--- src/rtl/deserializador_rx_pkg.sv ---
// Shared PHY definitions for the RX deserializer: comma byte, FSM state encodings,
// lock/idle defaults and a small saturating-increment helper.
package deserializador_rx_pkg;

  // Idle/alignment byte; the TX serializer sends the same constant when valid_in=0.
  localparam logic [7:0] COMMA = 8'hBC;

  // FSM state encodings
  localparam logic [1:0] SEARCH = 2'd0;
  localparam logic [1:0] SYNC   = 2'd1;
  localparam logic [1:0] ACTIVE = 2'd2;

  localparam int unsigned BC_LOCK_DEF  = 4;
  localparam int unsigned IDLE_THR_DEF = 4;

  // 4-bit increment that sticks at 15
  function automatic logic [3:0] sat_inc4(input logic [3:0] v);
    return (v == 4'hF) ? v : v + 4'd1;
  endfunction

endpackage

--- src/rtl/deserializador_rx_comma_align.sv ---
// Bit-level front end of the deserializer: serial shift register, sliding comma
// comparator, bit counter and byte-boundary indication.
module deserializador_rx_comma_align
  import deserializador_rx_pkg::*;
(
  input  logic       clk_32f,
  input  logic       reset_L,
  input  logic       data_in,
  input  logic       realign,     // restart byte framing after this edge
  output logic [7:0] nsr,         // shift register value after this edge
  output logic       comma_match,
  output logic       boundary     // this edge samples the LSB of an aligned byte
);

  // Only the low 7 bits are kept: the oldest bit falls off when forming nsr.
  logic [6:0] sr_q;
  logic [2:0] bit_cnt_q, bit_cnt_d;

  // Sliding window and comparator
  always_comb begin
    nsr         = {sr_q, data_in};
    comma_match = (nsr == COMMA);
    boundary    = (bit_cnt_q == 3'd7);
  end

  // On realign the next sampled bit is the MSB of the following byte
  always_comb begin
    bit_cnt_d = realign ? 3'd0 : bit_cnt_q + 3'd1;
  end

  // Shift register and bit counter state
  always_ff @(posedge clk_32f or negedge reset_L) begin
    if (!reset_L) begin
      sr_q      <= '0;
      bit_cnt_q <= '0;
    end else begin
      sr_q      <= nsr[6:0];
      bit_cnt_q <= bit_cnt_d;
    end
  end

endmodule

--- src/rtl/deserializador_rx.sv ---
// Serial-to-parallel receiver: comma alignment, lock FSM and parallel byte outputs.
// Optional feature macro DESER_BYTE_CNT_EN adds a saturating 16-bit data-byte counter.
module deserializador_rx
  import deserializador_rx_pkg::*;
#(
  parameter int unsigned BC_LOCK  = BC_LOCK_DEF,
  parameter int unsigned IDLE_THR = IDLE_THR_DEF
) (
  input  logic        clk_32f,
  input  logic        reset_L,
  input  logic        data_in,
  output logic [7:0]  data_out,
  output logic        valid_out,
  output logic        byte_stb,
  output logic        active,
`ifdef DESER_BYTE_CNT_EN
  output logic [15:0] byte_count,
`endif
  output logic        idle
);

  localparam logic [3:0] BC_LOCK_V  = 4'(BC_LOCK);
  localparam logic [3:0] IDLE_THR_V = 4'(IDLE_THR);

  logic [7:0] nsr;
  logic       comma_match, boundary, realign;

  logic [1:0] state_q, state_d;
  logic [3:0] bc_cnt_q, bc_cnt_d;
  logic [3:0] idle_cnt_q, idle_cnt_d;
  logic [7:0] data_q, data_d;
  logic       valid_q, valid_d;
  logic       stb_q, stb_d;
  logic       idle_q, idle_d;
`ifdef DESER_BYTE_CNT_EN
  logic [15:0] cnt_q, cnt_d;
`endif

  deserializador_rx_comma_align u_align (
    .clk_32f     (clk_32f),
    .reset_L     (reset_L),
    .data_in     (data_in),
    .realign     (realign),
    .nsr         (nsr),
    .comma_match (comma_match),
    .boundary    (boundary)
  );

  // Lock FSM and next values of the byte outputs
  always_comb begin
    state_d    = state_q;
    bc_cnt_d   = bc_cnt_q;
    idle_cnt_d = idle_cnt_q;
    data_d     = data_q;
    valid_d    = valid_q;
    stb_d      = 1'b0;
    realign    = 1'b0;
`ifdef DESER_BYTE_CNT_EN
    cnt_d      = cnt_q;
`endif
    case (state_q)
      SEARCH: begin
        if (comma_match) begin
          realign  = 1'b1;
          bc_cnt_d = 4'd1;
          if (BC_LOCK_V == 4'd1) begin
            state_d    = ACTIVE;
            idle_cnt_d = '0;
          end else begin
            state_d = SYNC;
          end
        end
      end
      SYNC: begin
        if (boundary) begin
          stb_d = 1'b1;
          if (comma_match) begin
            bc_cnt_d = bc_cnt_q + 4'd1;
            if (bc_cnt_q + 4'd1 == BC_LOCK_V) begin
              state_d    = ACTIVE;
              idle_cnt_d = '0;
            end
          end else begin
            state_d  = SEARCH;
            bc_cnt_d = '0;
          end
        end
      end
      ACTIVE: begin
        if (boundary) begin
          stb_d = 1'b1;
          if (!comma_match) begin
            data_d     = nsr;
            valid_d    = 1'b1;
            idle_cnt_d = '0;
`ifdef DESER_BYTE_CNT_EN
            cnt_d      = (cnt_q == 16'hFFFF) ? cnt_q : cnt_q + 16'd1;
`endif
          end else begin
            valid_d    = 1'b0;
            idle_cnt_d = sat_inc4(idle_cnt_q);
          end
        end
      end
      default: state_d = SEARCH;
    endcase
    idle_d = (state_d != ACTIVE) || (idle_cnt_d >= IDLE_THR_V);
  end

  // State and output registers
  always_ff @(posedge clk_32f or negedge reset_L) begin
    if (!reset_L) begin
      state_q    <= SEARCH;
      bc_cnt_q   <= '0;
      idle_cnt_q <= '0;
      data_q     <= '0;
      valid_q    <= 1'b0;
      stb_q      <= 1'b0;
      idle_q     <= 1'b1;
`ifdef DESER_BYTE_CNT_EN
      cnt_q      <= '0;
`endif
    end else begin
      state_q    <= state_d;
      bc_cnt_q   <= bc_cnt_d;
      idle_cnt_q <= idle_cnt_d;
      data_q     <= data_d;
      valid_q    <= valid_d;
      stb_q      <= stb_d;
      idle_q     <= idle_d;
`ifdef DESER_BYTE_CNT_EN
      cnt_q      <= cnt_d;
`endif
    end
  end

  // Output drive
  always_comb begin
    data_out  = data_q;
    valid_out = valid_q;
    byte_stb  = stb_q;
    active    = (state_q == ACTIVE);
    idle      = idle_q;
`ifdef DESER_BYTE_CNT_EN
    byte_count = cnt_q;
`endif
  end

endmodule
--- config.mk ---
export PLATFORM = asap7
export DESIGN_NAME = deserializador_rx
export DESIGN_NICKNAME = d
export VERILOG_FILES = /design/src/rtl/deserializador_rx_pkg.sv /design/src/rtl/deserializador_rx_comma_align.sv /design/src/rtl/deserializador_rx.sv
export SDC_FILE = /design/constraint.sdc
export NUM_CORES = 1
export LEC_CHECK = 0
export BUFFER_PORTS_ARGS = -buffer_cell BUFx2_ASAP7_75t_R
export CAP_MARGIN = 20
export CORE_MARGIN = 2.5
export CORE_UTILIZATION = 40
export CORNER = BC
export CTS_CLUSTER_DIAMETER = 5
export DETAILED_ROUTE_END_ITERATION = 10
export PLACE_DENSITY_LB_ADDON = 0.2
export SLEW_MARGIN = 5
export SYNTH_ARGS = -nofsm -noshare
export SYNTH_HDL_FRONTEND = slang
export SYNTH_SLANG_ARGS = --single-unit
--- constraint.sdc ---
# times in ps, capacitances in fF
create_clock -name clk_32f -period 220 [get_ports clk_32f]
set_input_delay 44 -clock clk_32f [delete_from_list [all_inputs] [get_ports clk_32f]]
set_output_delay 44 -clock clk_32f [all_outputs]
set_load 1 [all_outputs]
Word-level counts from Yosys, hierarchy flattened
Index checks and enable logic that the tools add are counted.

Bits in registers: 31. Output and inout bits: 12. Logic and storage cells: 52. Input bits: 3.

$lt $le $gt $ge: 1. Equal/unequal tests: 9. Add/sub/neg operators: 3. Bitwise gates (word level): 1. Reduce and logical (&&, ||, !) cells: 7. Muxes and demuxes: 22.

Operators with widths (count): 2-to-1 mux 4 bit (9); one-hot mux 4 bit (2 select lines) (2); adder 4 x 1 -> 4 bit, second input constant (2); equality test 8 bit, second input constant (1); 2-to-1 mux 2 bit (4); != test 2 bit, second input constant (3); one-hot mux 2 bit (3 select lines) (1); AND reduction 3 bit (2); 2-to-1 mux 1 bit (5); equality test 4 x 3 -> 1 bit, second input constant (1); equality test 4 bit, second input constant (1); >= comparator 4 x 3 -> 1 bit, second input constant (1); adder 3 x 1 -> 3 bit, second input constant (1); equality test 3 bit, second input constant (1); 2-to-1 mux 3 bit (1); equality test 2 x 1 -> 1 bit, second input constant (1); equality test 2 bit, second input constant (1); logical NOT 2 bit (1); AND reduction 2 bit (1); nonzero test 2 bit (1); OR reduction 2 bit (1); logical OR 1 bit (1); NOT 1 bit (1).

Depth between registers and ports, before layout
Gate-level depths: netlist (run 1).

Depth after elaboration: 8. Gate-level depth with buffers: 8. Gate-level depth less buffers: 5.

By module
From an unflattened synthesis (run 1), not the netlist that was laid out.

Cell total of the unflattened synthesis: 147. Area, all modules: 21.914 sq um.

By module, submodules not included: deserializador_rx (sequential area each 7.961 sq um, cells each 117, area an instance 16.446 sq um, times used 1); deserializador_rx_comma_align (sequential area each 3.791 sq um, cells each 30, area an instance 5.468 sq um, times used 1).

Least setup slack after synthesis (run 1)
No wires, ideal clock.

Kind: reg-to-reg. Start point: register u_align.bit_cnt_q[0]. End point: register data_q[6], in the netlist data_out[6]. Period minus slack after synthesis: 210.3 ps. Slack: 9.7 ps. Cell stages (with the launch flop): 8. Setup time: 14.7 ps. Buffers on the path: 2. Arrival time: 195.6 ps. Data required time: 205.3 ps. Cells stage by stage: DFFASRHQNx1 OR3x2 OR3x2 AO21x1 BUFx6f BUFx12f NAND2x1 OA21x2.

Cells in the longest elaborated chain, start to end: 2.

RTL lines: from (decl) (RTL line deserializador_rx_comma_align.sv:17) `logic [2:0] bit_cnt_q, bit_cnt_d;`; from (signal assigned) (RTL line deserializador_rx_comma_align.sv:38) `bit_cnt_q <= bit_cnt_d;`; equality test 3 bit (RTL line deserializador_rx_comma_align.sv:23) `boundary = (bit_cnt_q == 3'd7);`; AND reduction 3 bit (no line); to (signal assigned) (RTL line deserializador_rx.sv:127) `data_q <= data_d;`; to (decl) (RTL line deserializador_rx.sv:31) `logic [7:0] data_q, data_d;`.

Every way passes these cells. A chain may end at the register's enable or synchronous reset.

Worst setup path after layout (run 1)
Start point: register state_q[1]. End point: output active.

Cells in the longest elaborated chain, start to end: 1.

RTL lines: from (decl) (RTL line deserializador_rx.sv:28) `logic [1:0] state_q, state_d;`; from (signal assigned) (RTL line deserializador_rx.sv:124) `state_q <= state_d;`; equality test 2 bit (RTL line deserializador_rx.sv:142) `active = (state_q == ACTIVE);`; to (decl) (RTL line deserializador_rx.sv:15) `output logic active,`.

Every way passes these cells.

==> metrics.yaml, run 1 <==
rsz0062_at_grt: "false"
m2_length_um: 171
fp.dieW_um: 12.6
row_count: 27
yosys.area.top_type_share: 0.510
via_per_inst: 5.96
cts_num_sinks: 31
yosysWarnings: 1
io-pin-count: 15
drc: 0
initial_core_util: 0.421
clock.fmax_mhz: 4780
cp.required_ps: 176
grt-ovfl-total: 0
setup_tns_ps: 0
period_share: 0.951
crit_type: "reg2out"
vias: 1574
diodes: 0
synth.most_common_cell: "DFFASRHQNx1"
m4_length_um: 25
drv_slew: 0
clock_latency_ps: 37
crit_slowest_cell: "DFFASRHQNx1"
cts.clk_slew.worst_paths_ps: 23
syn2layout_area_growth_pct: 21.0
synth.largest_area_cell: "DFFASRHQNx1"
synth_area_leaders: "DFFASRHQNx1, OA21x2, NAND2x1, INVx1, OA211x2"
htree_levels: 2
synth_ff_type: "DFFASRHQNx1"
dpl_cell_area_um2: 26.9
fin_ws_ps: 10.8
syn_area_um2: 23.0
die-area_um2: 158
critPathMaxStageDelay_ps: 48
hold_path.class: "in2reg"
cts_root_buf: "BUFx2"
leakagePower_nw: 13.8
track_usage: 0.0327
whs_ps: 6.88
cp-start-kind: "flip-flop"
dp_worst_setup_slack_ps: 24.8
yosysUniqueCellTypes: 33
dp_hpwl_um: 318
core_um2: 54.7
grt_max_degree: 32
clockBufferDepth: 2
crit_fanout: 6
maxSlewHeadroom: 0.690
synthTopCellsByCount: "DFFASRHQNx1, INVx1, NAND2x1, OA21x2"
synth_seq_cells: 31
end_kind: "primary output"
first_pass_iters: 3
fin_crit_ps: 209
path_cells: "BUFx3, INVx2, NAND2x1, INVx1, BUFx2"
finalWirelength_um: 416
yosysSeqAreaShare: 0.510
hold_viol: 0
wire_per_inst_um: 1.58
syn_inst: 155
power_density_nw_per_um2: 12300
postSynthAreaPerCell_um2: 0.149
cts_buffers: 5
portBuffers: 14
grt_pass1_wl_um: 686
first_iter_violations: 35
cp.arrival_ps: 165
setup_viol: 0
fillerInstances: 298
clock_skew_ps: 3.11
outcome: "finished clean"
die_h_um: 12.6
irDropWorstVdd_mv: 3.56
cpLargestDelayFamily: "buffers and inverters"
nets: 212
cts_tree: "built"
ant_nets: 0
gp_congestion: 0.545
drv_cap: 0
wl_m3_um: 208
grt_pass1_vias: 1467
drive_above_1_share: 0.319
async_reset_ff_frac: 1.00
tightest_slew_ps: 99.1
crit_buf_inv: 4
cts_hold_buffers: 0
fin_area_um2: 27.8
-- layout make-up --
type,count,area [um^2],area share
tap,54,1.57,0.0565
clock buffer,7,0.773,0.0277
timing repair buffer,22,1.72,0.0618
clock inverter,1,0.0729,0.00262
multi-input combinational,88,9.27,0.333
inverter,30,1.33,0.0476
sequential,31,11.8,0.422
tie,31,1.36,0.0487
-- cells in the final DEF, fill, tap and decap left out, drive strengths merged --
cell type,instances
AND4,3
AO21,5
AO221,2
AND2,5
INV,31
NOR2,3
AOI21,3
XOR2,1
OAI22,1
NAND2,15
BUF,29
OR2,2
OR4,5
AOI22,1
NOR3,1
AO31,1
AO32,1
TIEHI,31
AO211,1
OAI21,3
OA211,6
OR5,1
DFFASRHQN,31
OA21,15
AND3,6
OR3,4
AND5,3
-- kinds of logic (layout without fill, tap and decap cells) --
logic type,Yosys count,after routing,share of synthesized area
flip-flops,31,31,0.510
buffers and inverters,35,60,0.0849
XOR/XNOR,1,1,0.00697
other,1,31,0.00190
AO/OA/AOI/OAI,39,39,0.197
AND/OR/NAND/NOR,48,48,0.199
-- sequential cells by signal, summed over array words and instances, names as in the netlist --
register           flops
data_out               8
u_align.sr_q           7
bc_cnt_q               4
idle_cnt_q             4
u_align.bit_cnt_q      3
state_q                2
byte_stb               1
idle                   1
valid_out              1
-- power breakdown --
part / internal [mW] / switching (mW) / leakage (nW)
Sequential: 0.154 / 0.00377 / 3.52
Combinational: 0.00886 / 0.0169 / 9.62
Clock: 0.0838 / 0.0747 / 0.647
-- through the flow --
| stage | power, mW | utilization | instances |
|---|---|---|---|
| floorplan | 0.178 | - | 185 |
| finish | 0.342 | 0.509 | 264 |
| global placement | 0.188 | 0.492 | 255 |
| global route | 0.354 | 0.509 | 264 |
| CTS | 0.345 | 0.509 | 264 |
| detailed placement | 0.188 | 0.492 | 255 |
-- metal layers --
| metal | part of all wire | GRT usage | vias to the layer above |
|---|---|---|---|
| M4 | 0.060 | 0.0113 | 15 |
| M2 | 0.41 | 0.0723 | 895 |
| M5 | 0.026 | 0.0105 | 0 |
| M6 | 0 | 0 | 0 |
| M3 | 0.50 | 0.0644 | 65 |
| M1 | - | - | 599 |
| M7 | 0 | 0 | - |
-- repair_timing --
action	4_1_cts	5_1_grt
setup endpoints to repair	1	0
gates resized for setup	0	0
hold endpoints to repair	0	0
setup buffers	1	0
-- final timing paths --
kind                                                 from                         to  slack, ps  depth (start not counted)
min                                               data_in  u_align.sr_q[0]$_DFF_PN0_          7                          1
min in group asynchronous                         reset_L    idle_cnt_q[2]$_DFF_PN0_         20                          1
min reg2reg                     u_align.sr_q[5]$_DFF_PN0_  u_align.sr_q[6]$_DFF_PN0_         36                          1
max                                  state_q[1]$_DFF_PN0_                     active         11                          5
max reg2reg                u_align.bit_cnt_q[2]$_DFF_PN0_    data_out[0]$_DFFE_PN0P_         20                          6
max in group asynchronous                         reset_L             idle$_DFF_PN1_        159                          1
Power figures use the tool's default switching activity.
==> run 2: changes to the inputs <==
ABC_AREA = 1   (was unset)
PLACE_DENSITY_LB_ADDON = unset   (was 0.2)
==> run 2 against run 1 <==
Synthesized area increased by 5.6%. Sequential share of layout area shrank 2.3 points. Global-route usage shrank 0.34 points. Via count is 8.5% lower. Clock power is 24% higher. Critical path type is now reg2reg.
==> metrics.yaml, run 2 <==
grt_pass1_wl_um: 619
yosysSeqAreaShare: 0.484
clock.fmax_mhz: 5250
first_iter_violations: 34
rsz0062_at_grt: "false"
core_um2: 58.4
first_pass_iters: 3
portBuffers: 14
cts_hold_buffers: 0
crit_fanout: 8
async_reset_ff_frac: 1.00
drv_slew: 0
maxSlewHeadroom: 0.804
fp.dieW_um: 12.8
placedCellCount: 272
htree_levels: 2
clock_skew_ps: 3.40
period_share: 0.867
drc: 0
largest_reg_flops: 8
postSynthAreaPerCell_um2: 0.143
grt_max_degree: 18
leakagePower_nw: 13.7
yosys.area.top_type_share: 0.484
fin_crit_ps: 191
hold_path.class: "in2reg"
setup_viol: 0
diodes: 0
yosysUniqueCellTypes: 25
cp.arrival_ps: 215
clock_latency_ps: 37
cp.required_ps: 244
die_h_um: 12.8
setup_tns_ps: 0
cts.clk_slew.worst_paths_ps: 22
synth.most_common_cell: "DFFASRHQNx1"
gp_congestion: 0.505
drive_above_1_share: 0.250
synth.largest_area_cell: "DFFASRHQNx1"
multi_input_area_um2: 10.5
synth_ff_type: "DFFASRHQNx1"
die-area_um2: 164
hold_viol: 0
syn2layout_area_growth_pct: 21.3
yosysWarnings: 1
ff2ff_setup_slack_ps: 29
track_usage: 0.0293
outcome: "finished clean"
final_cells: 280
syn_inst: 170
synth_area_leaders: "DFFASRHQNx1, NOR2x1, NAND2x1, OAI21x1, AO21x1"
cts_buffers: 5
cts_num_sinks: 31
crit_path_start: "u_align.bit_cnt_q[0]$_DFF_PN0_"
tightest_slew_ps: 62.7
end_kind: "flip-flop"
rr_worst_depth: 7
vias: 1440
ant_nets: 0
crit_type: "reg2reg"
grt-ovfl-total: 0
dp_hpwl_um: 293
drv_cap: 0
wire_per_inst_um: 1.31
grt_pass1_vias: 1310
finalWirelength_um: 367
cts_setup_buffers: 0
cp-start-kind: "flip-flop"
synth_seq_cells: 31
seqCellArea_um2: 11.8
power_density_nw_per_um2: 25900
fillerInstances: 345
syn_area_um2: 24.3
cts_tree: "built"
synthTopCellsByCount: "DFFASRHQNx1, INVx1, NOR2x1, NAND2x1, AO21x1"
crit_end: "idle$_DFF_PN1_"
timing.rr.start: "u_align.bit_cnt_q[0]$_DFF_PN0_"
mostFrequentLayoutCells: "DFFASRHQNx1, TIEHIx1, INVx1, NOR2x1, BUFx2"
nets: 226
via_per_inst: 5.14
cts_root_buf: "BUFx2"
clockBufferDepth: 2
worstReg2RegEnd: "idle$_DFF_PN1_"
fin_util: 0.505
irDropWorstVdd_mv: 4.57
io-pin-count: 15
row_count: 28
whs_ps: 5.95
ctsResizeCount: 0
initial_core_util: 0.416
## run 2: cell count changes in the layout (fill, tap and decap cells not counted), moves of 5 or more
| cell | change |
|---|---|
| OA211x2 | -6 |
| NOR2x1 | +23 |
| AO21x1 | +8 |
| NOR2x2 | +5 |
| BUFx3 | -5 |
| OA21x2 | -14 |
| OAI21x1 | +9 |
| INVx2 | +9 |
## run 2: cell families after synthesis
| logic type | synth area share |
|---|---|
| AND/OR/NAND/NOR | 0.267 |
| buffers and inverters | 0.0846 |
| XOR/XNOR | 0.0198 |
| flip-flops | 0.484 |
| AO/OA/AOI/OAI | 0.143 |
| other | 0.00180 |
## run 2: cell type report
type,instances,share of cell area
Clock buffer,8,0.0361
Inverter,37,0.0608
Multi-Input combinational cell,99,0.355
Sequential cell,31,0.399
Tap cell,56,0.0554
Tie cell,31,0.0460
Timing Repair Buffer,18,0.0485
## run 2: critical path, cell delays in order, from the launching register on
cell         delay [ps]
DFFASRHQNx1          53
NOR2x2               18
NAND2x2              23
NOR2x2               17
NAND2x2              23
AND2x2               19
OAI21x1              12
NAND2x2              11
## run 2: worst min path at each step
stage	start	endpoint	slack, ps	cells past startpoint
finish	data_in	u_align.sr_q[0]$_DFF_PN0_	6	1
global route	data_in	u_align.sr_q[0]$_DFF_PN0_	3	1
CTS	data_in	u_align.sr_q[0]$_DFF_PN0_	6	1
detailed placement	valid_out$_DFFE_PN0P_	valid_out$_DFFE_PN0P_	40	1
global placement	valid_out$_DFFE_PN0P_	valid_out$_DFFE_PN0P_	41	1
floorplan	reset_L	idle$_DFF_PN1_	18	0
## run 2: through the flow
stage / total power [mW] / setup slack, ps / cell area (um^2)
final: 0.762 / 29.4 / 29.5
after detailed placement: 0.576 / 28.5 / 28.4
after global placement: 0.576 / 29.0 / 28.4
after CTS: 0.770 / 28.7 / 29.5
after global routing: 0.791 / 21.6 / 29.5
after floorplan: 0.512 / 38.4 / 25.6
## run 2: power by group
group | leakage [nW] | total [mW] | switching, mW | internal, mW
clock | 0.902 | 0.197 | 0.0744 | 0.122
combinational | 9.24 | 0.256 | 0.131 | 0.125
sequential | 3.54 | 0.310 | 0.0487 | 0.261
## run 2: metal layers
metal,GRT usage,vias to the layer above,wire [um]
M4,0.0155,14,25
M5,0.0101,0,13
M2,0.0661,796,159
M3,0.0524,44,168
M6,0,0,0
M7,0,-,0
M1,-,586,-
==> run 3: changes to the inputs <==
PLACE_DENSITY_LB_ADDON = 0.2   (was unset)
==> run 3 against run 2 <==
Sequential share of layout area increased by 0.42 points. Maximum frequency decreased by 1.3%. Die area unchanged. Worst hold slack got worse by 1.5 ps. Setup slack got worse by 2.6 ps. Non-clock buffer count decreased by 1. Clock power decreased by 19%. Critical endpoint unchanged. Largest power group unchanged.
==> metrics.yaml, run 3 (synthesis gave the netlist of run 2 again) <==
cpLargestDelayFamily: "simple AND/OR/NAND/NOR gates"
cts_hold_buffers: 0
irDropWorstVdd_mv: 3.89
rr_worst_depth: 7
critPathMaxStageDelay_ps: 53
clockBufferDepth: 2
p_int_mw: 0.470
first_iter_violations: 16
die_h_um: 12.8
clock_skew_ps: 3.69
track_usage: 0.0288
ctsResizeCount: 0
p_comb_frac: 0.353
grt-ovfl-total: 0
crit_type: "reg2reg"
drv_slew: 0
cts_tree: "built"
p_sw_frac: 0.351
maxSlewHeadroom: 0.680
core_um2: 58.4
setup_tns_ps: 0
p_sw_mw: 0.254
grt_pass1_vias: 1302
hold_viol: 0
grt_busiest_layer: "M2"
multi_input_area_um2: 10.5
fp.dieW_um: 12.8
via_per_inst: 5.00
htree_levels: 2
end_kind: "flip-flop"
path_depth: 7
hold_path.class: "in2reg"
outcome: "finished clean"
seqPwrFrac: 0.427
cp.arrival_ps: 218
clock_latency_ps: 38
rsz0062_at_grt: "false"
initial_core_util: 0.416
drv_cap: 0
io-pin-count: 15
grtUsagem3: 0.0526
cts_root_buf: "BUFx2"
cts_num_sinks: 31
nets: 225
drive_above_1_share: 0.247
setup_viol: 0
cts_setup_buffers: 0
path_cells: "NOR2x2, NAND2x2, NOR2x2, NAND2x2, AND2x2, OAI21x1, NAND2x2"
gp_congestion: 0.501
crit_buf_inv: 0
leakagePower_nw: 13.4
mostFrequentLayoutCells: "DFFASRHQNx1, TIEHIx1, INVx1, NOR2x1, BUFx2"
largest_reg_flops: 8
cts.clk_slew.worst_paths_ps: 23
vias: 1394
diodes: 0
grt_pass1_wl_um: 607
portBuffers: 14
tightest_slew_ps: 102
ant_nets: 0
holdPathStages: 1
syn2layout_area_growth_pct: 20.0
row_count: 28
seqCellArea_um2: 11.8
dp_worst_setup_slack_ps: 29.6
cts_buffers: 5
clock.fmax_mhz: 5180
grt_max_degree: 32
cp-start-kind: "flip-flop"
finalWirelength_um: 359
grt_util_m2: 0.0637
fillerInstances: 325
crit_fanout: 9
power_density_nw_per_um2: 24800
pwr-share-clk: 0.220
cpMostUsedCell: "NAND2x2"
drc: 0
whs_ps: 4.49
fin_crit_ps: 193
fin_ws_ps: 26.8
first_pass_iters: 3
die-area_um2: 164
dp_hpwl_um: 285
wire_per_inst_um: 1.29
cp.required_ps: 245
period_share: 0.878
crit_slowest_cell: "DFFASRHQNx1"
gr-usage-m4: 0.0126
-- run 3: per-layer routing --
layer	wire, um	part of all wire
M7	0	0
M6	0	0
M5	12	0.033
M4	28	0.078
M3	170	0.47
M2	148	0.41
-- run 3: per-stage QoR --
stage	instances	power [mW]	cell area, um^2	utilization
6_report	279	0.724	29.2	0.500
5_1_grt	279	0.753	29.2	0.500
4_1_cts	279	0.733	29.2	0.500
2_1_floorplan	200	0.512	25.6	-
3_5_place_dp	271	0.576	28.3	0.485
3_3_place_gp	271	0.575	28.3	0.485
-- run 3: power groups by stage --
| stage | Clock, mW | Combinational, mW | Sequential, mW |
|---|---|---|---|
| 2_1_floorplan | 0 | 0.200 | 0.311 |
| 5_1_grt | 0.168 | 0.272 | 0.313 |
| 6_report | 0.159 | 0.255 | 0.309 |
| 4_1_cts | 0.161 | 0.261 | 0.310 |
| 3_3_place_gp | 0 | 0.260 | 0.316 |
| 3_5_place_dp | 0 | 0.261 | 0.316 |
-- run 3: final timing paths --
check | start | endpoint | slack [ps]
max in group asynchronous | reset_L | idle$_DFF_PN1_ | 154
min | data_in | u_align.sr_q[0]$_DFF_PN0_ | 4
min in group asynchronous | reset_L | data_out[3]$_DFFE_PN0P_ | 18
max | u_align.bit_cnt_q[0]$_DFF_PN0_ | idle$_DFF_PN1_ | 27
max reg2reg | u_align.bit_cnt_q[0]$_DFF_PN0_ | idle$_DFF_PN1_ | 27
min reg2reg | valid_out$_DFFE_PN0P_ | valid_out$_DFFE_PN0P_ | 39
-- run 3: final cells by class --
| class | count | area share |
|---|---|---|
| sequential | 31 | 0.403 |
| multi-input combinational | 99 | 0.358 |
| inverter | 37 | 0.0615 |
| tap | 56 | 0.0560 |
| tie | 31 | 0.0465 |
| timing repair buffer | 17 | 0.0460 |
| clock buffer | 7 | 0.0265 |
| clock inverter | 1 | 0.00250 |
